The PDK used here is IHP SG13G2 with a modified .lib file: the timing, capacitance and power values were changed, while the .lef, .gds and wire RC files are unchanged. All results below are for the modified .lib, and differ from what the original PDK gives.

[config.mk]
export PLATFORM = ihp-sg13g2
export DESIGN_NAME = load_store_unit
export DESIGN_NICKNAME = d
export VERILOG_FILES = /design/src/rtl/lsu_pkg.sv /design/src/rtl/lsu_align.sv /design/src/rtl/load_store_unit.sv
export SDC_FILE = /design/constraint.sdc
export NUM_CORES = 1
export LEC_CHECK = 0
export BUFFER_PORTS_ARGS = -buffer_cell sg13g2_buf_2
export CAP_MARGIN = 20
export CELL_PAD_IN_SITES_DETAIL_PLACEMENT = 2
export CELL_PAD_IN_SITES_GLOBAL_PLACEMENT = 2
export CORE_MARGIN = 22
export CORE_UTILIZATION = 30
export DETAILED_ROUTE_END_ITERATION = 10
export LIB_FILES = /design/modified/sg13g2_stdcell_typ_1p20V_25C.lib
export PLACE_DENSITY_LB_ADDON = 0.1
export SKIP_LAST_GASP = 1
export SLEW_MARGIN = 20
export SYNTH_ARGS = -nofsm -noshare
export SYNTH_HDL_FRONTEND = slang
export SYNTH_SLANG_ARGS = --single-unit
[constraint.sdc]
create_clock -name clk -period 1.9 [get_ports clk]
set_clock_uncertainty 0.05 [all_clocks]
set_input_delay 0.38 -clock clk [delete_from_list [all_inputs] [get_ports clk]]
set_output_delay 0.38 -clock clk [all_outputs]
set_load 0.005 [all_outputs]
[src/rtl/lsu_pkg.sv]
// Shared types and constants for the memory-stage load/store unit.
package lsu_pkg;

    typedef enum logic [1:0] {
        IDLE = 2'd0,
        REQ  = 2'd1,
        WAIT = 2'd2,
        DONE = 2'd3
    } state_t;

    typedef enum logic [1:0] {
        SZ_B = 2'd0,
        SZ_H = 2'd1,
        SZ_W = 2'd2
    } size_t;

    localparam logic [2:0] F3_B  = 3'b000;
    localparam logic [2:0] F3_H  = 3'b001;
    localparam logic [2:0] F3_W  = 3'b010;
    localparam logic [2:0] F3_BU = 3'b100;
    localparam logic [2:0] F3_HU = 3'b101;

    localparam int DEFAULT_TIMEOUT_CYCLES = 64;

    // Encodings 011/110/111 fall through to word accesses.
    function automatic size_t access_size(input logic [2:0] funct3);
        case (funct3[1:0])
            2'b00:   access_size = SZ_B;
            2'b01:   access_size = SZ_H;
            default: access_size = SZ_W;
        endcase
    endfunction

endpackage

[src/rtl/lsu_align.sv]
// Combinational lane logic: store strobes/replication, load extraction/extension,
// and misalignment detection (active only with LSU_MISALIGN_TRAP_EN).
module lsu_align
    import lsu_pkg::*;
(
    input  logic [1:0]  st_offset,
    input  logic [2:0]  st_funct3,
    input  logic [31:0] st_data,
    output logic [3:0]  st_wstrb,
    output logic [31:0] st_wdata,
    output logic        misaligned,
    input  logic [1:0]  ld_offset,
    input  logic [2:0]  ld_funct3,
    input  logic [31:0] ld_word,
    output logic [31:0] ld_data
);

    logic [7:0]  lane [4];
    logic [7:0]  ld_byte;
    logic [15:0] ld_half;
    logic        ld_signed;

    generate
        for (genvar gi = 0; gi < 4; gi++) begin : g_lane
            assign lane[gi] = ld_word[8*gi +: 8];
        end
    endgenerate

    always_comb begin
        st_wstrb = 4'b1111;
        st_wdata = st_data;
        case (access_size(st_funct3))
            SZ_B: begin
                st_wstrb = 4'b0001 << st_offset;
                st_wdata = {4{st_data[7:0]}};
            end
            SZ_H: begin
                st_wstrb = 4'b0011 << {st_offset[1], 1'b0};
                st_wdata = {2{st_data[15:0]}};
            end
            default: ;
        endcase
    end

    assign ld_byte   = lane[ld_offset];
    assign ld_half   = ld_offset[1] ? ld_word[31:16] : ld_word[15:0];
    assign ld_signed = ~ld_funct3[2];

    always_comb begin
        ld_data = ld_word;
        case (access_size(ld_funct3))
            SZ_B:    ld_data = {{24{ld_byte[7] & ld_signed}}, ld_byte};
            SZ_H:    ld_data = {{16{ld_half[15] & ld_signed}}, ld_half};
            default: ;
        endcase
    end

`ifdef LSU_MISALIGN_TRAP_EN
    always_comb begin
        misaligned = 1'b0;
        case (access_size(st_funct3))
            SZ_H:    misaligned = st_offset[0];
            SZ_W:    misaligned = |st_offset;
            default: ;
        endcase
    end
`else
    assign misaligned = 1'b0;
`endif

endmodule

[src/rtl/load_store_unit.sv]
// Memory-stage load/store engine: one outstanding valid/ready bus access with pipeline stall.
// Optional LSU_MISALIGN_TRAP_EN turns misaligned halfword/word accesses into a bus-free trap.
module load_store_unit
    import lsu_pkg::*;
#(
    parameter int TIMEOUT_CYCLES = DEFAULT_TIMEOUT_CYCLES,
    parameter int CNT_W          = 8
) (
    input  logic        clk,
    input  logic        rst,
    input  logic        mem_read_m,
    input  logic        mem_write_m,
    input  logic [31:0] addr_m,
    input  logic [31:0] write_data_m,
    input  logic [2:0]  funct3_m,
    output logic [31:0] read_data_m,
    output logic        stall_m,
    output logic        bus_err_m,
    output logic        misaligned_m,
    output logic        bus_req_valid,
    input  logic        bus_req_ready,
    output logic [31:0] bus_req_addr,
    output logic        bus_req_we,
    output logic [3:0]  bus_req_wstrb,
    output logic [31:0] bus_req_wdata,
    input  logic        bus_resp_valid,
    input  logic [31:0] bus_resp_rdata
);

    localparam logic [CNT_W-1:0] TIMEOUT_LAST = CNT_W'(TIMEOUT_CYCLES - 1);

    state_t            state_reg;
    logic [CNT_W-1:0]  cnt_reg;
    logic              req_valid_reg;
    logic [31:0]       req_addr_reg;
    logic              req_we_reg;
    logic [3:0]        req_wstrb_reg;
    logic [31:0]       req_wdata_reg;
    logic [31:0]       read_data_reg;
    logic              bus_err_reg;
    logic              misaligned_reg;
    logic [1:0]        ld_offset_reg;
    logic [2:0]        ld_funct3_reg;

    logic        access;
    logic [3:0]  st_wstrb;
    logic [31:0] st_wdata;
    logic        misaligned;
    logic [31:0] ld_data;

    assign access = mem_read_m | mem_write_m;

    lsu_align u_align (
        .st_offset  (addr_m[1:0]),
        .st_funct3  (funct3_m),
        .st_data    (write_data_m),
        .st_wstrb   (st_wstrb),
        .st_wdata   (st_wdata),
        .misaligned (misaligned),
        .ld_offset  (ld_offset_reg),
        .ld_funct3  (ld_funct3_reg),
        .ld_word    (bus_resp_rdata),
        .ld_data    (ld_data)
    );

    always_ff @(posedge clk) begin
        if (rst) begin
            state_reg      <= IDLE;
            cnt_reg        <= '0;
            req_valid_reg  <= 1'b0;
            req_addr_reg   <= '0;
            req_we_reg     <= 1'b0;
            req_wstrb_reg  <= '0;
            req_wdata_reg  <= '0;
            read_data_reg  <= '0;
            bus_err_reg    <= 1'b0;
            misaligned_reg <= 1'b0;
            ld_offset_reg  <= '0;
            ld_funct3_reg  <= '0;
        end else begin
            bus_err_reg    <= 1'b0;
            misaligned_reg <= 1'b0;
            case (state_reg)
                IDLE: begin
                    if (access) begin
                        ld_offset_reg <= addr_m[1:0];
                        ld_funct3_reg <= funct3_m;
                        if (misaligned) begin
                            state_reg      <= DONE;
                            read_data_reg  <= '0;
                            misaligned_reg <= 1'b1;
                        end else begin
                            // A simultaneous read+write resolves to a store.
                            state_reg     <= REQ;
                            cnt_reg       <= '0;
                            req_valid_reg <= 1'b1;
                            req_addr_reg  <= {addr_m[31:2], 2'b00};
                            req_we_reg    <= mem_write_m;
                            req_wstrb_reg <= mem_write_m ? st_wstrb : 4'b0000;
                            req_wdata_reg <= mem_write_m ? st_wdata : 32'd0;
                        end
                    end
                end
                REQ: begin
                    if (bus_req_ready) begin
                        state_reg     <= WAIT;
                        req_valid_reg <= 1'b0;
                        cnt_reg       <= cnt_reg + CNT_W'(1);
                    end else if (cnt_reg >= TIMEOUT_LAST) begin
                        state_reg     <= DONE;
                        req_valid_reg <= 1'b0;
                        read_data_reg <= '0;
                        bus_err_reg   <= 1'b1;
                    end else begin
                        cnt_reg <= cnt_reg + CNT_W'(1);
                    end
                end
                WAIT: begin
                    if (bus_resp_valid) begin
                        state_reg     <= DONE;
                        read_data_reg <= req_we_reg ? 32'd0 : ld_data;
                    end else if (cnt_reg >= TIMEOUT_LAST) begin
                        state_reg     <= DONE;
                        read_data_reg <= '0;
                        bus_err_reg   <= 1'b1;
                    end else begin
                        cnt_reg <= cnt_reg + CNT_W'(1);
                    end
                end
                DONE: begin
                    state_reg <= IDLE;
                end
                default: state_reg <= IDLE;
            endcase
        end
    end

    always_comb begin
        stall_m = 1'b0;
        case (state_reg)
            IDLE:    stall_m = access;
            REQ:     stall_m = 1'b1;
            WAIT:    stall_m = 1'b1;
            default: stall_m = 1'b0;
        endcase
    end

    assign bus_req_valid = req_valid_reg;
    assign bus_req_addr  = req_addr_reg;
    assign bus_req_we    = req_we_reg;
    assign bus_req_wstrb = req_wstrb_reg;
    assign bus_req_wdata = req_wdata_reg;
    assign read_data_m   = read_data_reg;
    assign bus_err_m     = bus_err_reg;
    assign misaligned_m  = misaligned_reg;

endmodule

[ihp-sg13g2_excerpts/config.mk]
# Excerpt of ihp-sg13g2/config.mk
# The design's config.mk overrides what is set with ?=.
export DONT_USE_CELLS += \
sg13g2_lgcp_1 \
sg13g2_sighold \
sg13g2_slgcp_1 \
sg13g2_dfrbp_2
export CORE_MARGIN ?= 17.5
export PLACE_DENSITY ?= 0.65
export MIN_ROUTING_LAYER    ?= Metal2
export MAX_ROUTING_LAYER    ?= Metal5
[ihp-sg13g2_excerpts/tech.lef]
# Excerpt of ihp-sg13g2/lef/sg13g2_tech.lef
LAYER Metal2
  TYPE ROUTING ;
  DIRECTION VERTICAL ;
  PITCH 0.48 ;
  WIDTH 0.20 ;
END Metal2
LAYER Metal3
  TYPE ROUTING ;
  DIRECTION HORIZONTAL ;
  PITCH 0.42 ;
  WIDTH 0.20 ;
END Metal3
LAYER Metal4
  TYPE ROUTING ;
  DIRECTION VERTICAL ;
  PITCH 0.48 ;
  WIDTH 0.20 ;
END Metal4
LAYER Metal5
  TYPE ROUTING ;
  DIRECTION HORIZONTAL ;
  PITCH 0.42 ;
  WIDTH 0.20 ;
END Metal5
# Excerpt of ihp-sg13g2/lef/sg13g2_stdcell.lef
SITE CoreSite
  CLASS CORE ;
  SIZE 0.48 BY 3.78 ;
END CoreSite
[ihp-sg13g2_excerpts/setRC.tcl]
# Excerpt of ihp-sg13g2/setRC.tcl
# Resistance in kohm and capacitance in pF, per um of wire. Final timing uses extracted values instead.
set_layer_rc -layer Metal2 -resistance 2.53519E-03 -capacitance 1.69121E-04
set_layer_rc -layer Metal3 -resistance 1.54329E-03 -capacitance 1.82832E-04
set_layer_rc -layer Metal4 -resistance 6.31424E-04 -capacitance 1.66454E-04
set_layer_rc -layer Metal5 -resistance 6.84051E-04 -capacitance 8.57431E-05
set_wire_rc -signal -resistance 2.07259E-03 -capacitance 1.73072E-04
set_wire_rc -clock -resistance 2.48603E-03 -capacitance 1.44812E-04
[ihp-sg13g2_excerpts/modified/cells.lib]
/* modified .lib (not the original values) */
/* An excerpt, not the whole library; the values are the modified ones that the flow read. Cells:
   for some kinds of gate, the type with the most instances after synthesis (run 1). Some cells of
   the worst setup path after synthesis (run 1) are included. Some of that path's arcs have their
   delay table, with only the index points near the path's slews and loads. Of an arc's conditions,
   only those that set its delay on the path are kept. The other tables are samples, cut to their
   first index points. Everything else is left out. */
/* /design/modified/sg13g2_stdcell_typ_1p20V_25C.lib (modified) */
library (sg13g2_stdcell_typ_1p20V_25C) {
  delay_model : table_lookup;
  capacitive_load_unit (1,pf);
  leakage_power_unit : "1pW";
  time_unit : "1ns";
  voltage_unit : "1V";
  nom_voltage : 1.2;
  power_lut_template (POWER_7x7ds1) {
    variable_1 : input_transition_time;
    variable_2 : total_output_net_capacitance;
  }
  lu_table_template (TIMING_DELAY_7x7ds1) {
    variable_1 : input_net_transition;
    variable_2 : total_output_net_capacitance;
  }
  power_lut_template (passive_POWER_7x1ds1) {
    variable_1 : input_transition_time;
  }
  cell (sg13g2_a21o_1) {
    area : 12.7008;
    pin (X) {
      direction : "output";
      function : "((A1*A2)+B1)";
      timing () {
        related_pin : "B1";
        timing_sense : positive_unate;
        timing_type : combinational;
        when : "(A1 * !A2)";
        cell_rise (TIMING_DELAY_7x7ds1) {
          index_1 ("0.0186, 0.0966, 0.174");
          index_2 ("0.001, 0.0234");
          values ( \
            "0.0645306, 0.145402", \
            "0.106077, 0.188852", \
            "0.132004, 0.217626" \
          );
        }
      }
    }
    pin (A1) {
      direction : "input";
      capacitance : 0.00288063;
      rise_capacitance : 0.00287258;
      fall_capacitance : 0.0028887;
    }
    pin (A2) {
      direction : "input";
      capacitance : 0.00297578;
      rise_capacitance : 0.00302247;
      fall_capacitance : 0.00292908;
    }
    pin (B1) {
      direction : "input";
      capacitance : 0.00278953;
      rise_capacitance : 0.00285772;
      fall_capacitance : 0.00272135;
    }
  }
  cell (sg13g2_a21oi_1) {
    area : 9.072;
    cell_leakage_power : 77.8444;
    pin (Y) {
      direction : "output";
      function : "!((A1*A2)+B1)";
      internal_power () {
        related_pin : "B1";
        rise_power (POWER_7x7ds1) {
          index_1 ("0.0186, 0.0966");
          index_2 ("0.001, 0.0234, 0.039");
          values ( \
            "0.00246935, 0.00296204, 0.00291659", \
            "0.0024039, 0.00268801, 0.0027409" \
          );
        }
      }
    }
    pin (A1) {
      direction : "input";
      capacitance : 0.00319476;
      rise_capacitance : 0.00316508;
      fall_capacitance : 0.00322444;
    }
    pin (A2) {
      direction : "input";
      capacitance : 0.00323246;
      rise_capacitance : 0.00328157;
      fall_capacitance : 0.00318335;
    }
    pin (B1) {
      direction : "input";
      capacitance : 0.00305099;
      rise_capacitance : 0.00312573;
      fall_capacitance : 0.00297626;
    }
  }
  cell (sg13g2_and3_1) {
    area : 12.7008;
    cell_leakage_power : 187.727;
    pin (X) {
      direction : "output";
      function : "(A*B*C)";
      timing () {
        related_pin : "A";
        timing_sense : positive_unate;
        timing_type : combinational;
        cell_rise (TIMING_DELAY_7x7ds1) {
          index_1 ("0.0186, 0.0966");
          index_2 ("0.001, 0.0234");
          values ( \
            "0.111476, 0.20523", \
            "0.150908, 0.245294" \
          );
        }
      }
    }
    pin (A) {
      direction : "input";
      capacitance : 0.00256108;
      rise_capacitance : 0.00255389;
      fall_capacitance : 0.00256826;
    }
    pin (B) {
      direction : "input";
      capacitance : 0.00253955;
      rise_capacitance : 0.0025821;
      fall_capacitance : 0.00249701;
    }
    pin (C) {
      direction : "input";
      capacitance : 0.0025477;
      rise_capacitance : 0.00260238;
      fall_capacitance : 0.00249303;
    }
  }
  cell (sg13g2_buf_1) {
    area : 7.2576;
    cell_leakage_power : 155.547;
    pin (X) {
      direction : "output";
      function : "A";
    }
    pin (A) {
      direction : "input";
      capacitance : 0.00262553;
      rise_capacitance : 0.00265957;
      fall_capacitance : 0.0025915;
    }
  }
  cell (sg13g2_buf_8) {
    area : 23.5872;
    pin (X) {
      direction : "output";
      function : "A";
      timing () {
        related_pin : "A";
        timing_sense : positive_unate;
        timing_type : combinational;
        cell_fall (TIMING_DELAY_7x7ds1) {
          index_1 ("0.0186, 0.0966, 0.174");
          index_2 ("0.001, 0.1872, 0.312");
          values ( \
            "0.115995, 0.236595, 0.302316", \
            "0.184364, 0.30719, 0.373021", \
            "0.229884, 0.356691, 0.42255" \
          );
        }
      }
    }
    pin (A) {
      direction : "input";
      capacitance : 0.0099363;
      rise_capacitance : 0.0101023;
      fall_capacitance : 0.00977036;
    }
  }
  cell (sg13g2_dfrbpq_1) {
    area : 48.9888;
    cell_leakage_power : 439.044;
    pin (Q) {
      direction : "output";
      function : "IQ";
      timing () {
        related_pin : "CLK";
        timing_sense : non_unate;
        timing_type : rising_edge;
        cell_fall (TIMING_DELAY_7x7ds1) {
          index_1 ("0.0186, 0.0966");
          index_2 ("0.001, 0.0234");
          values ( \
            "0.25457, 0.345045", \
            "0.316625, 0.407307" \
          );
        }
      }
    }
    pin (CLK) {
      direction : "input";
      capacitance : 0.00282507;
      rise_capacitance : 0.00302874;
      fall_capacitance : 0.00258746;
      internal_power () {
        rise_power (passive_POWER_7x1ds1) {
          index_1 ("0.0186, 0.0966, 0.174");
          values ( \
            "0.013698, 0.013219, 0.0132518" \
          );
        }
      }
    }
    pin (D) {
      direction : "input";
      capacitance : 0.00144801;
      rise_capacitance : 0.00143772;
      fall_capacitance : 0.00145831;
    }
    pin (RESET_B) {
      direction : "input";
      capacitance : 0.00518839;
      rise_capacitance : 0.00519852;
      fall_capacitance : 0.00517995;
    }
    ff (IQ,IQN) {
      clear : "RESET_B'";
      clocked_on : "CLK";
      next_state : "D";
    }
  }
  cell (sg13g2_inv_1) {
    area : 5.4432;
    cell_leakage_power : 47.8824;
    pin (Y) {
      direction : "output";
      function : "!(A)";
      timing () {
        related_pin : "A";
        timing_sense : negative_unate;
        timing_type : combinational;
        cell_rise (TIMING_DELAY_7x7ds1) {
          index_1 ("0.0186, 0.0966, 0.174");
          index_2 ("0.001, 0.0234");
          values ( \
            "0.027968, 0.11546", \
            "0.0541734, 0.173235", \
            "0.0672646, 0.219001" \
          );
        }
      }
    }
    pin (A) {
      direction : "input";
      capacitance : 0.00263805;
      rise_capacitance : 0.00268566;
      fall_capacitance : 0.00259045;
    }
  }
  cell (sg13g2_mux2_1) {
    area : 18.144;
    cell_leakage_power : 169.974;
    pin (X) {
      direction : "output";
      function : "(!S*A0)+(S*A1)";
      timing () {
        related_pin : "S";
        timing_sense : negative_unate;
        timing_type : combinational;
        when : "(A0 * !A1)";
        cell_rise (TIMING_DELAY_7x7ds1) {
          index_1 ("0.0186, 0.0966, 0.174");
          index_2 ("0.001, 0.0234, 0.039");
          values ( \
            "0.181432, 0.290142, 0.358725", \
            "0.233715, 0.342588, 0.411192", \
            "0.26623, 0.375062, 0.443542" \
          );
        }
      }
    }
    pin (A0) {
      direction : "input";
      capacitance : 0.00342008;
      rise_capacitance : 0.0034723;
      fall_capacitance : 0.00336784;
    }
    pin (A1) {
      direction : "input";
      capacitance : 0.00354807;
      rise_capacitance : 0.00360009;
      fall_capacitance : 0.00349605;
    }
    pin (S) {
      direction : "input";
      capacitance : 0.00621188;
      rise_capacitance : 0.00626881;
      fall_capacitance : 0.00615496;
    }
  }
  cell (sg13g2_nand2_1) {
    area : 7.2576;
    cell_leakage_power : 77.1833;
    pin (Y) {
      direction : "output";
      function : "!(A*B)";
      timing () {
        related_pin : "A";
        timing_sense : negative_unate;
        timing_type : combinational;
        cell_rise (TIMING_DELAY_7x7ds1) {
          index_1 ("0.0186, 0.0966");
          index_2 ("0.001, 0.0234");
          values ( \
            "0.0352129, 0.134633", \
            "0.0677437, 0.200745" \
          );
        }
      }
      internal_power () {
        related_pin : "B";
        rise_power (POWER_7x7ds1) {
          index_1 ("0.0186, 0.0966, 0.174");
          index_2 ("0.001, 0.0234");
          values ( \
            "0.00178388, 0.0019188", \
            "0.00164437, 0.00179431", \
            "0.00175076, 0.00173792" \
          );
        }
      }
    }
    pin (A) {
      direction : "input";
      capacitance : 0.0023376;
      rise_capacitance : 0.00237139;
      fall_capacitance : 0.00230382;
    }
    pin (B) {
      direction : "input";
      capacitance : 0.00241228;
      rise_capacitance : 0.00250778;
      fall_capacitance : 0.00231676;
    }
  }
  cell (sg13g2_nor2b_1) {
    area : 9.072;
    cell_leakage_power : 106.812;
    pin (Y) {
      direction : "output";
      function : "!(A+!B_N)";
    }
    pin (A) {
      direction : "input";
      capacitance : 0.00254343;
      rise_capacitance : 0.00260772;
      fall_capacitance : 0.00247913;
    }
    pin (B_N) {
      direction : "input";
      capacitance : 0.00197136;
      rise_capacitance : 0.00199763;
      fall_capacitance : 0.00194509;
    }
  }
  cell (sg13g2_nor3_2) {
    area : 16.3296;
    pin (Y) {
      direction : "output";
      function : "!(A+B+C)";
      timing () {
        related_pin : "C";
        timing_sense : negative_unate;
        timing_type : combinational;
        cell_fall (TIMING_DELAY_7x7ds1) {
          index_1 ("0.0186, 0.0966");
          index_2 ("0.001, 0.0468, 0.078");
          values ( \
            "0.0300246, 0.102803, 0.150168", \
            "0.059445, 0.166402, 0.217667" \
          );
        }
      }
    }
    pin (A) {
      direction : "input";
      capacitance : 0.00501093;
      rise_capacitance : 0.0049537;
      fall_capacitance : 0.00506816;
    }
    pin (B) {
      direction : "input";
      capacitance : 0.00500407;
      rise_capacitance : 0.00500263;
      fall_capacitance : 0.00500549;
    }
    pin (C) {
      direction : "input";
      capacitance : 0.00484751;
      rise_capacitance : 0.00499654;
      fall_capacitance : 0.00469847;
    }
  }
  cell (sg13g2_o21ai_1) {
    area : 9.072;
    cell_leakage_power : 157.034;
    pin (Y) {
      direction : "output";
      function : "!((A1+A2)*B1)";
      timing () {
        related_pin : "A1";
        timing_sense : negative_unate;
        timing_type : combinational;
        cell_rise (TIMING_DELAY_7x7ds1) {
          index_1 ("0.0186, 0.0966");
          index_2 ("0.001, 0.0234");
          values ( \
            "0.0735256, 0.24599", \
            "0.104883, 0.281635" \
          );
        }
      }
    }
    pin (A1) {
      direction : "input";
      capacitance : 0.00380985;
      rise_capacitance : 0.00391452;
      fall_capacitance : 0.00370518;
    }
    pin (A2) {
      direction : "input";
      capacitance : 0.00377488;
      rise_capacitance : 0.00398612;
      fall_capacitance : 0.00356364;
    }
    pin (B1) {
      direction : "input";
      capacitance : 0.00362688;
      rise_capacitance : 0.00372857;
      fall_capacitance : 0.00352519;
    }
  }
  cell (sg13g2_or4_1) {
    area : 14.5152;
    cell_leakage_power : 98.0461;
    pin (X) {
      direction : "output";
      function : "(A+B+C+D)";
      timing () {
        related_pin : "C";
        timing_sense : positive_unate;
        timing_type : combinational;
        cell_fall (TIMING_DELAY_7x7ds1) {
          index_1 ("0.0186, 0.0966, 0.174");
          index_2 ("0.001, 0.0234, 0.039");
          values ( \
            "0.24437, 0.371729, 0.433168", \
            "0.282042, 0.41034, 0.471529", \
            "0.31345, 0.443004, 0.504267" \
          );
        }
      }
    }
    pin (A) {
      direction : "input";
      capacitance : 0.00251021;
      rise_capacitance : 0.00252299;
      fall_capacitance : 0.00249744;
    }
    pin (B) {
      direction : "input";
      capacitance : 0.00242224;
      rise_capacitance : 0.00245628;
      fall_capacitance : 0.0023882;
    }
    pin (C) {
      direction : "input";
      capacitance : 0.00239046;
      rise_capacitance : 0.00243991;
      fall_capacitance : 0.00234102;
    }
    pin (D) {
      direction : "input";
      capacitance : 0.00231082;
      rise_capacitance : 0.00241197;
      fall_capacitance : 0.00220967;
    }
  }
  cell (sg13g2_tiehi) {
    area : 7.2576;
    cell_leakage_power : 42.9689;
    pin (L_HI) {
      direction : "output";
      function : "1";
    }
  }
  cell (sg13g2_xnor2_1) {
    area : 14.5152;
    cell_leakage_power : 247.354;
    pin (Y) {
      direction : "output";
      function : "!(A^B)";
      timing () {
        related_pin : "A";
        timing_sense : non_unate;
        timing_type : combinational;
        cell_rise (TIMING_DELAY_7x7ds1) {
          index_1 ("0.0186, 0.0966, 0.174");
          index_2 ("0.001, 0.0234, 0.039");
          values ( \
            "0.0919294, 0.315041, 0.467026", \
            "0.138475, 0.369405, 0.522006", \
            "0.16739, 0.41636, 0.570279" \
          );
        }
      }
    }
    pin (A) {
      direction : "input";
      capacitance : 0.00528448;
      rise_capacitance : 0.00531568;
      fall_capacitance : 0.00525328;
    }
    pin (B) {
      direction : "input";
      capacitance : 0.00478301;
      rise_capacitance : 0.00480303;
      fall_capacitance : 0.00476299;
    }
  }
}
Results with the modified .lib:
Cells and area after synthesis (run 1), for the excerpt's cell types
{"cell_type": "nand2_1", "count": 126, "area_um2": 914.5}
{"cell_type": "dfrbpq_1", "count": 116, "area_um2": 5682.7}
{"cell_type": "a21oi_1", "count": 92, "area_um2": 834.6}
{"cell_type": "a21o_1", "count": 45, "area_um2": 571.5}
{"cell_type": "o21ai_1", "count": 36, "area_um2": 326.6}
{"cell_type": "inv_1", "count": 31, "area_um2": 168.7}
{"cell_type": "buf_1", "count": 22, "area_um2": 159.7}
{"cell_type": "nor2b_1", "count": 21, "area_um2": 190.5}
{"cell_type": "mux2_1", "count": 11, "area_um2": 199.6}
{"cell_type": "buf_8", "count": 8, "area_um2": 188.7}
{"cell_type": "and3_1", "count": 4, "area_um2": 50.8}
{"cell_type": "or4_1", "count": 2, "area_um2": 29.0}
{"cell_type": "xnor2_1", "count": 2, "area_um2": 29.0}
{"cell_type": "nor3_2", "count": 1, "area_um2": 16.3}
{"cell_type": "tiehi", "count": 1, "area_um2": 7.3}
{"cell_type": "types not in the excerpt (19)", "count": 134, "area_um2": 1399.7}
{"cell_type": "all cells", "count": 652, "area_um2": 10769.3}

Worst setup path after synthesis (run 1), arc by arc
No wires, ideal clock.
{"block": "synth_launch", "kind": "reg-to-reg", "launch_clk_at_ns": 0.0000}
{"cell_type": "dfrbpq_1", "pins": "CLK->Q", "edges": "rise->fall", "input_transition_ns": 0.0000, "fanout": 1, "output_load_pF": 0.0098, "cell_delay_ns": 0.2752}
{"cell_type": "buf_8", "pins": "A->X", "edges": "fall->fall", "input_transition_ns": 0.0654, "fanout": 7, "output_load_pF": 0.0260, "cell_delay_ns": 0.1734}
{"cell_type": "mux2_1", "pins": "S->X", "edges": "fall->rise", "input_transition_ns": 0.0494, "fanout": 2, "output_load_pF": 0.0085, "cell_delay_ns": 0.2383}
{"cell_type": "nor3_2", "pins": "C->Y", "edges": "rise->fall", "input_transition_ns": 0.0807, "fanout": 1, "output_load_pF": 0.0023, "cell_delay_ns": 0.0564}
{"cell_type": "or4_1", "pins": "C->X", "edges": "fall->fall", "input_transition_ns": 0.0560, "fanout": 1, "output_load_pF": 0.0098, "cell_delay_ns": 0.3125}
{"cell_type": "buf_8", "pins": "A->X", "edges": "fall->fall", "input_transition_ns": 0.0936, "fanout": 7, "output_load_pF": 0.0291, "cell_delay_ns": 0.2003}
{"cell_type": "buf_8", "pins": "A->X", "edges": "fall->fall", "input_transition_ns": 0.0531, "fanout": 10, "output_load_pF": 0.0622, "cell_delay_ns": 0.1862}
{"cell_type": "a21oi_2", "pins": "A1->Y", "edges": "fall->rise", "input_transition_ns": 0.0726, "fanout": 1, "output_load_pF": 0.0029, "cell_delay_ns": 0.0799}
{"cell_type": "a21o_1", "pins": "B1->X", "edges": "rise->rise", "input_transition_ns": 0.0649, "fanout": 1, "output_load_pF": 0.0014, "cell_delay_ns": 0.0908}
{"block": "synth_path_end", "t_arrival_ns": 1.6129, "required_ns": 1.6539, "setup_slack_ns": 0.0410}

Results with the modified .lib:
==> impl_metrics.ini, run 1 <==
[synthesis]
synth_warnings = 1
synth-seq-cells = 116
synth_cell_types = 34
syn_inst = 652
syn_avg_cell_area_um2 = 16.5
seq_area_frac_synth = 0.528
synth-main-ff-cell = dfrbpq_1
syn_area_mm2 = 0.0108

[layout]
area_delta_synth_final_pct = 74.9
finalInstanceArea_mm2 = 0.0188
final_nets = 1310
drive_gt1_frac = 0.407
final_cells = 1215
final_common_cell = buf_2
diodes = 0
nFillCells = 2089
mostFrequentLayoutCells = buf_2, tiehi, dlygate4sd3_1, dfrbpq_1, buf_8

[clock_network]
cts.sinks = 116
clk_pin_slew_ns = 0.05
clock_latency_ns = 0.82
clockRootBuffer = buf_8
ctsHtreeMaxLevel = 5
cts_tree = done
cts_max_path_buffers = 3
cts_made_buffers = 49

[placed_design]
port_buffers = 206
dpl.hpwl_mm = 27.6
placed_cells = 1016
routabilityCongestion = 0.597
placed_area_mm2 = 0.0139
dp_slack_ns = -0.210

[timing]
max_slew_margin = 0.793
worst_hold_slack_ns = 0.0869
drv_fanout = 1
period_share = 1.28
setup_viol = 112
fmax_ghz = 0.410
rsz0062_at_grt = true
hold_viol = 0
worst_slack_ns = -0.538
finalMaxSlewViolations = 0
fin_crit_ns = 2.44
tightest_slew_ns = 0.518

[drt]
routedWlPerCell_um = 32.7
num_vias = 6518
drt-initial-drc-count = 334
routed-wl-metal4_um = 559
wl_metal2_mm = 23.1
route.detailed.drc = 0
antenna_left = 0
wl_metal3_mm = 16.1
first_pass_iters = 4
avgViaCountPerCell = 5.36
drt_wl_total_mm = 39.8

[floorplan]
tap_cells = 0
die_y_um = 233
die_w_um = 233
start_util = 0.307
num_io_pins = 210
row_count = 49
core_mm2 = 0.0350
die-area_mm2 = 0.0545

[worst_setup_path]
reg2reg_to = cnt_reg[2]
path_class = flip-flop to primary output
critPathCaptureType = primary output
r2r_setup_slack_ns = -0.49
worstPathRequired_ns = 1.47
critical_path.max_fanout = 2
crit_path_start_kind = flip-flop
timing.rr.start = state_reg[1]
ff2ff_path_depth = 9
cp.arrival_ns = 2.01

[global_routing]
grt_max_degree = 17
grt_pass1_vias = 7206
track_usage = 0.0923
grt_pass1_wl_mm = 56.5
gr-total-overflow = 0
antenna_found_initial = 0

[worst_hold_path]
hold_path_end = bus_req_wdata[18]
worstHoldStart = write_data_m[2]
hold_path.class = primary input to flip-flop
worstHoldPathCells = 4

[status]
status = finished with violations
violations = max-fanout violations, negative setup slack

[flow_run]
cap_violations = 0

[power_and_ir_drop]
p_leak_nw = 1000
power_density_mw_per_mm2 = 514
ir_drop_uv = 6820
power_mw = 9.69
-- power by group --
part	switching [mW]	internal (mW)	total [mW]
Sequential	0.0680	4.31	4.37
Combinational	0.564	0.709	1.27
Clock	1.11	2.93	4.04
Total	1.75	7.94	9.69
-- cells in the mapped netlist (7+ instances only) --
cell type,count,area [um^2]
nor3_1,7,63.5
buf_4,8,116
nand2b_1,14,127
buf_1,22,160
a21oi_2,11,160
a21oi_1,92,835
nor2b_1,21,191
buf_2,20,181
nor2_1,14,102
a21o_1,45,572
o21ai_1,36,327
inv_1,31,169
dfrbpq_1,116,5680
buf_8,8,189
nand2_1,126,914
a22oi_1,26,282
nand3_1,10,90.7
mux2_1,11,200
-- cell families after synthesis --
kind of cell | count (synthesis) | synth area share
DFF | 116 | 0.528
xor gates and xnor gates | 2 | 0.00270
and+or+nand+nor | 218 | 0.167
buffers and inverters | 89 | 0.0756
muxes | 11 | 0.0185
AOI/OAI and AO/OA | 214 | 0.207
other | 2 | 0.00135
-- metal layers --
layer   GRT usage  up-vias  share of wire
Metal3      0.136       82           0.40
Metal1          -     3300              -
Metal5          0        -              0
Metal4    0.00354        0          0.014
Metal2      0.241     3136           0.58
-- stage by stage --
stage / utilization / TNS, ns
2_1_floorplan: - / 0
3_3_place_gp: 0.398 / -2.49
3_5_place_dp: 0.398 / -7.06
4_1_cts: 0.503 / -14.83
5_1_grt: 0.538 / -44.44
6_report: 0.538 / -35.43
-- repair_timing --
action                                  4_1_cts  5_1_grt
resized for setup                            33      183
setup buffers                                12       20
hold endpoints to repair                     97        0
hold buffers                                107        0
pin swaps                                    11       61
endpoints found under the setup margin       41      129
-- worst max-delay path by stage --
stage / slack, ns / startpoint / to / cells past startpoint
floorplan: 0.04 / ld_offset_reg[1] / read_data_m[22] / 8
global placement: -0.09 / state_reg[1] / read_data_m[24] / 8
detailed placement: -0.21 / state_reg[1] / cnt_reg[4] / 6
CTS: -0.55 / state_reg[0] / stall_m / 5
global route: -0.65 / state_reg[1] / stall_m / 5
finish: -0.54 / state_reg[1] / stall_m / 5
-- layout make-up --
cell class | count | area [um^2] | share of cell area
multi-input cells | 445 | 4800 | 0.255
flip-flops and latches | 116 | 5720 | 0.303
inverters | 31 | 174 | 0.00925
repair buffers | 443 | 5670 | 0.301
tie cells | 119 | 864 | 0.0458
clock buffers | 61 | 1610 | 0.0856
-- worst max-delay path, stage by stage, from the launching register on --
cell	delay, ns
dfrbpq_2	0.36
buf_8	0.20
or4_1	0.30
inv_2	0.08
a21oi_2	0.07
buf_2	0.19
No activity file was read; power rests on OpenSTA's default activity.
==> inputs of run 2 (changes only) <==
Settings changed: CORE_UTILIZATION 30 to 33.
Clock period 1.9 ns to 2.35 ns, I/O delays scaled along.
Results with the modified .lib:
==> run 2 against run 1 <==
  * The run still ends with max-fanout violations, negative setup slack unresolved
  * Final cell count shrank 7.9%
  * First-iteration DRC count shrank 25%
  * Critical path depth is the same
==> impl_metrics.ini, run 2 (same netlist as run 1, synthesis figures left out) <==
[layout]
final_nets = 1214
finalInstanceArea_mm2 = 0.0163
final_cells = 1119
final_common_cell = buf_2
final_util = 0.507
mostFrequentLayoutCells = buf_2, nand2_1, tiehi, dfrbpq_1, a21oi_1
area_delta_synth_final_pct = 50.9
drive_gt1_frac = 0.283
nFillCells = 2043
diodes = 0

[worst_setup_path]
ff2ff_path_depth = 8
cp.arrival_ns = 1.92
timing.rr.start = state_reg[0]
critical_path.max_fanout = 3
path_class = flip-flop to primary output
reg2reg_to = read_data_m[26]
r2r_setup_slack_ns = 0.15
crit_path_start_kind = flip-flop
critPathCaptureType = primary output
worstPathRequired_ns = 1.83

[global_routing]
antenna_found_initial = 0
grt_pass1_vias = 6665
gr-total-overflow = 0
grt_max_degree = 17
grt_pass1_wl_mm = 51.7
track_usage = 0.0911

[drt]
first_pass_iters = 4
drt-initial-drc-count = 249
route.detailed.drc = 0
avgViaCountPerCell = 5.37
routedWlPerCell_um = 30.8
antenna_left = 0
num_vias = 6012
drt_wl_total_mm = 34.5

[power_and_ir_drop]
p_sw_mw = 1.27
power_mw = 7.45
ir_drop_uv = 8270
intPower_mw = 6.18
power_density_mw_per_mm2 = 459
p_leak_nw = 898
clkPwrFrac = 0.434
seqPwrFrac = 0.473
swShare = 0.170
power_frac_comb = 0.093

[floorplan]
core_mm2 = 0.0321
num_io_pins = 210
row_count = 47
start_util = 0.336
tap_cells = 0
die_y_um = 225
die_w_um = 225
die-area_mm2 = 0.0505

[status]
status = finished with violations
violations = max-fanout violations, negative setup slack

[timing]
period_share = 1.04
setup_viol = 1
finalMaxSlewViolations = 0
fmax_ghz = 0.409
rsz0062_at_grt = true
max_slew_margin = 0.800
fin_crit_ns = 2.44
worst_slack_ns = -0.0934
drv_fanout = 1
tightest_slew_ns = 0.502
hold_viol = 0

[clock_network]
cts.sinks = 116
clock_latency_ns = 0.81
ctsHtreeMaxLevel = 5
cts_max_path_buffers = 3
cts_made_buffers = 49
clk_pin_slew_ns = 0.05
clockRootBuffer = buf_8
cts_tree = done

[placed_design]
dpl.hpwl_mm = 26.0
port_buffers = 206
placed_cells = 988
placed_area_mm2 = 0.0135
routabilityCongestion = 0.591

[worst_hold_path]
worstHoldStart = bus_resp_rdata[0]
worstHoldPathCells = 4
hold_path_end = read_data_m[0]
hold_path.class = primary input to flip-flop

[flow_run]
cap_violations = 0
[run 2: cell types whose count changed in the layout (fill, tap and decap cells not counted), sizes merged]
cell / delta
buf: -50
dlygate4sd3: -46
[run 2: cell type report]
type                            count  area [um^2]  area share
Multi-Input combinational cell    445         4270       0.263
Sequential cell                   116         5690       0.350
Timing Repair Buffer              347         3650       0.225
Clock buffer                       61         1610      0.0992
Tie cell                          119          864      0.0531
Inverter                           31          171      0.0105
[run 2: worst max-delay path by stage]
stage                startpoint  slack (ns)  cells past startpoint               end
4_1_cts            state_reg[0]       -0.05                      5           stall_m
6_report           state_reg[0]       -0.09                      5           stall_m
3_5_place_dp        mem_write_m        0.01                      8  bus_req_addr[13]
5_1_grt            state_reg[0]       -0.23                      5           stall_m
3_3_place_gp                rst        0.14                      6    read_data_m[5]
2_1_floorplan  ld_offset_reg[1]        0.49                      8   read_data_m[22]
[run 2: power by group through the flow]
stage	clock network (mW)	registers (mW)	logic, mW
2_1_floorplan	0	3.56	0.335
3_3_place_gp	0	3.57	0.566
3_5_place_dp	0	3.58	0.585
4_1_cts	3.26	3.53	0.666
5_1_grt	3.38	3.54	0.762
6_report	3.23	3.53	0.690
[run 2: repair_timing]
item | in CTS | in global routing
cloned | 0 | 0
resized for setup | 5 | 13
hold buffers | 60 | 1
pin swaps | 1 | 1
hold endpoints to repair | 61 | 1
setup endpoints to repair | 9 | 34
setup buffers | 6 | 3
[run 2: routing by layer]
layer,up-vias,global-route usage,routed length (um)
Metal1,3111,-,-
Metal2,2832,0.249,20500
Metal3,69,0.128,13500
Metal4,0,0.00174,494
Metal5,-,0,0
[run 2: through the flow]
step / hold slack (ns) / setup WS [ns] / TNS [ns]
after floorplan: 0.388 / 0.491 / 0
after global placement: 0.401 / 0.144 / 0
after detailed placement: 0.406 / 0.0149 / 0
after CTS: 0.00217 / -0.0489 / -0.0611
after global routing: 0.00273 / -0.227 / -0.234
final: 0.0271 / -0.0934 / -0.0934
[run 2: worst max-delay path: stages (launching register included)]
cell and delay [ns]:
dfrbpq_2 0.34, buf_8 0.17, or4_1 0.31, inv_2 0.06, a21oi_2 0.05, buf_2 0.18
==> inputs of run 3 (changes only) <==
Settings changed: CELL_PAD_IN_SITES_DETAIL_PLACEMENT 2 to not set, CELL_PAD_IN_SITES_GLOBAL_PLACEMENT 2 to not set, CORE_UTILIZATION 33 to 52, PLACE_DENSITY set to 0.82, PLACE_DENSITY_LB_ADDON 0.1 to not set.
Results with the modified .lib:
==> run 3 against run 2 <==
  * The flow still finishes with violations (max-fanout violations, negative setup slack)
  * Worst hold slack got worse by 0.0012 ns
  * Largest cell class unchanged
  * First-iteration DRC count increased by 76%
  * Sequential power about the same
  * Combinational power decreased by 4.6%
  * Non-clock buffer count decreased by 9
  * Wire length decreased by 11%
  * Clock-buffer cell count unchanged
  * Sequential share of layout area increased by 0.37 points
  * Critical path type unchanged
  * Utilization increased by 29 points
==> impl_metrics.ini, run 3 (same netlist as run 1, synthesis figures left out) <==
[global_routing]
grt_max_degree = 17
grt_use_metal3 = 0.166
track_usage = 0.114
grt_pass1_vias = 6214
grt-busiest-layer = Metal2
antenna_found_initial = 0
grt_pass1_wl_mm = 45.7
grt_use_metal2 = 0.303
metal4_usage = 0.00552
gr-total-overflow = 0

[status]
status = finished with violations
violations = max-fanout violations, negative setup slack

[floorplan]
die_y_um = 188
die_w_um = 188
core_mm2 = 0.0201
start_util = 0.537
row_count = 37
tap_cells = 0
die-area_mm2 = 0.0353
num_io_pins = 210

[worst_setup_path]
timing.critical_path.buf_inv = 3
critical_path.max_fanout = 2
path_common_cell = buf_2
worstPathRequired_ns = 1.83
critPathCaptureType = primary output
crit_path_start_kind = flip-flop
cp.arrival_ns = 1.88
cp_cell_sequence = buf_2, or4_1, inv_2, a21oi_2, buf_2
path_class = flip-flop to primary output
cp_slowest_cell = dfrbpq_2
critPathMaxStageDelay_ns = 0.32
worst_path_dominant_cell_family = buffers and inverters

[timing]
rsz0062_at_grt = true
finalMaxSlewViolations = 0
tightest_slew_ns = 0.742
setup_viol = 1
max_slew_margin = 0.704
tns_ns = -0.0494
period_share = 1.02
worst_hold_slack_ns = 0.0259
worst_slack_ns = -0.0494
fmax_ghz = 0.417
hold_viol = 0
drv_fanout = 1
fin_crit_ns = 2.40

[placed_design]
dp_slack_ns = 0.146
port_buffers = 206
placed_area_mm2 = 0.0135
placed_cells = 987
routabilityCongestion = 0.605
dpl.hpwl_mm = 21.4

[power_and_ir_drop]
ir_drop_uv = 3700
power_density_mw_per_mm2 = 462
p_leak_nw = 385
power_mw = 7.43

[layout]
final_nets = 1205
finalInstanceArea_mm2 = 0.0161
final_common_cell = buf_2
mostFrequentLayoutCells = buf_2, nand2_1, tiehi, dfrbpq_1, a21oi_1
final_util = 0.801
nFillCells = 785
final_cells = 1110
diodes = 0
area_delta_synth_final_pct = 49.3
drive_gt1_frac = 0.277

[drt]
num_vias = 6179
route.detailed.drc = 0
drt-initial-drc-count = 437
routedWlPerCell_um = 27.7
drt_wl_total_mm = 30.7
avgViaCountPerCell = 5.57
first_pass_iters = 4
antenna_left = 0

[clock_network]
cts_made_buffers = 49
clk_pin_slew_ns = 0.05
cts.sinks = 116
cts_max_path_buffers = 3
clock_latency_ns = 0.80
clockRootBuffer = buf_8
ctsHtreeMaxLevel = 5
cts_tree = done

[flow_run]
cap_violations = 0

[worst_hold_path]
hold_path.class = primary input to flip-flop
## run 3: cell count changes in the layout (fill, tap and decap cells not counted), sizes merged
cell	delta
buf	-7
dlygate4sd3	-2
## run 3: cell type report
type	instances	area, um^2	area share
flip-flops and latches	116	5690	0.354
multi-input cells	445	4260	0.265
repair buffers	338	3490	0.217
clock buffers	61	1610	0.100
tie cells	119	864	0.0537
inverters	31	171	0.0106
## run 3: final timing paths
kind / startpoint / endpoint / slack [ns] / depth (start not counted)
worst max-delay path: state_reg[0] / stall_m / -0.05 / 5
worst min-delay path: bus_resp_rdata[6] / read_data_m[6] / 0.03 / 4
worst max register to register: state_reg[0] / read_data_m[16] / 0.14 / 8
worst min register to register: bus_req_wdata[23] / bus_req_wdata[23] / 0.42 / 2
## run 3: report_power, final
group          switching, mW  internal [mW]  total (mW)
Sequential            0.0459           3.48        3.52
Clock                  0.882           2.36        3.24
Combinational          0.339          0.318       0.658
## run 3: worst register-to-register path: stages, from the launching register on
cell and delay [ns]:
dfrbpq_2 0.32, buf_1 0.24, nor2b_2 0.16, nand2_2 0.12, or3_1 0.34, buf_1 0.26, buf_2 0.26, a21oi_1 0.13
a21o_1 0.12
## run 3: layer usage
metal | wire length [um] | vias up
Metal1 | - | 3091
Metal2 | 16500 | 2844
Metal3 | 12800 | 238
Metal4 | 1410 | 6
Metal5 | 68 | -
## run 3: repair_timing
action / CTS / global route
setup buffers: 3 / 0
resized for setup: 5 / 6
hold buffers: 59 / 0
setup endpoints to repair: 1 / 34
hold endpoints to repair: 60 / 0
pin swaps: 1 / 0
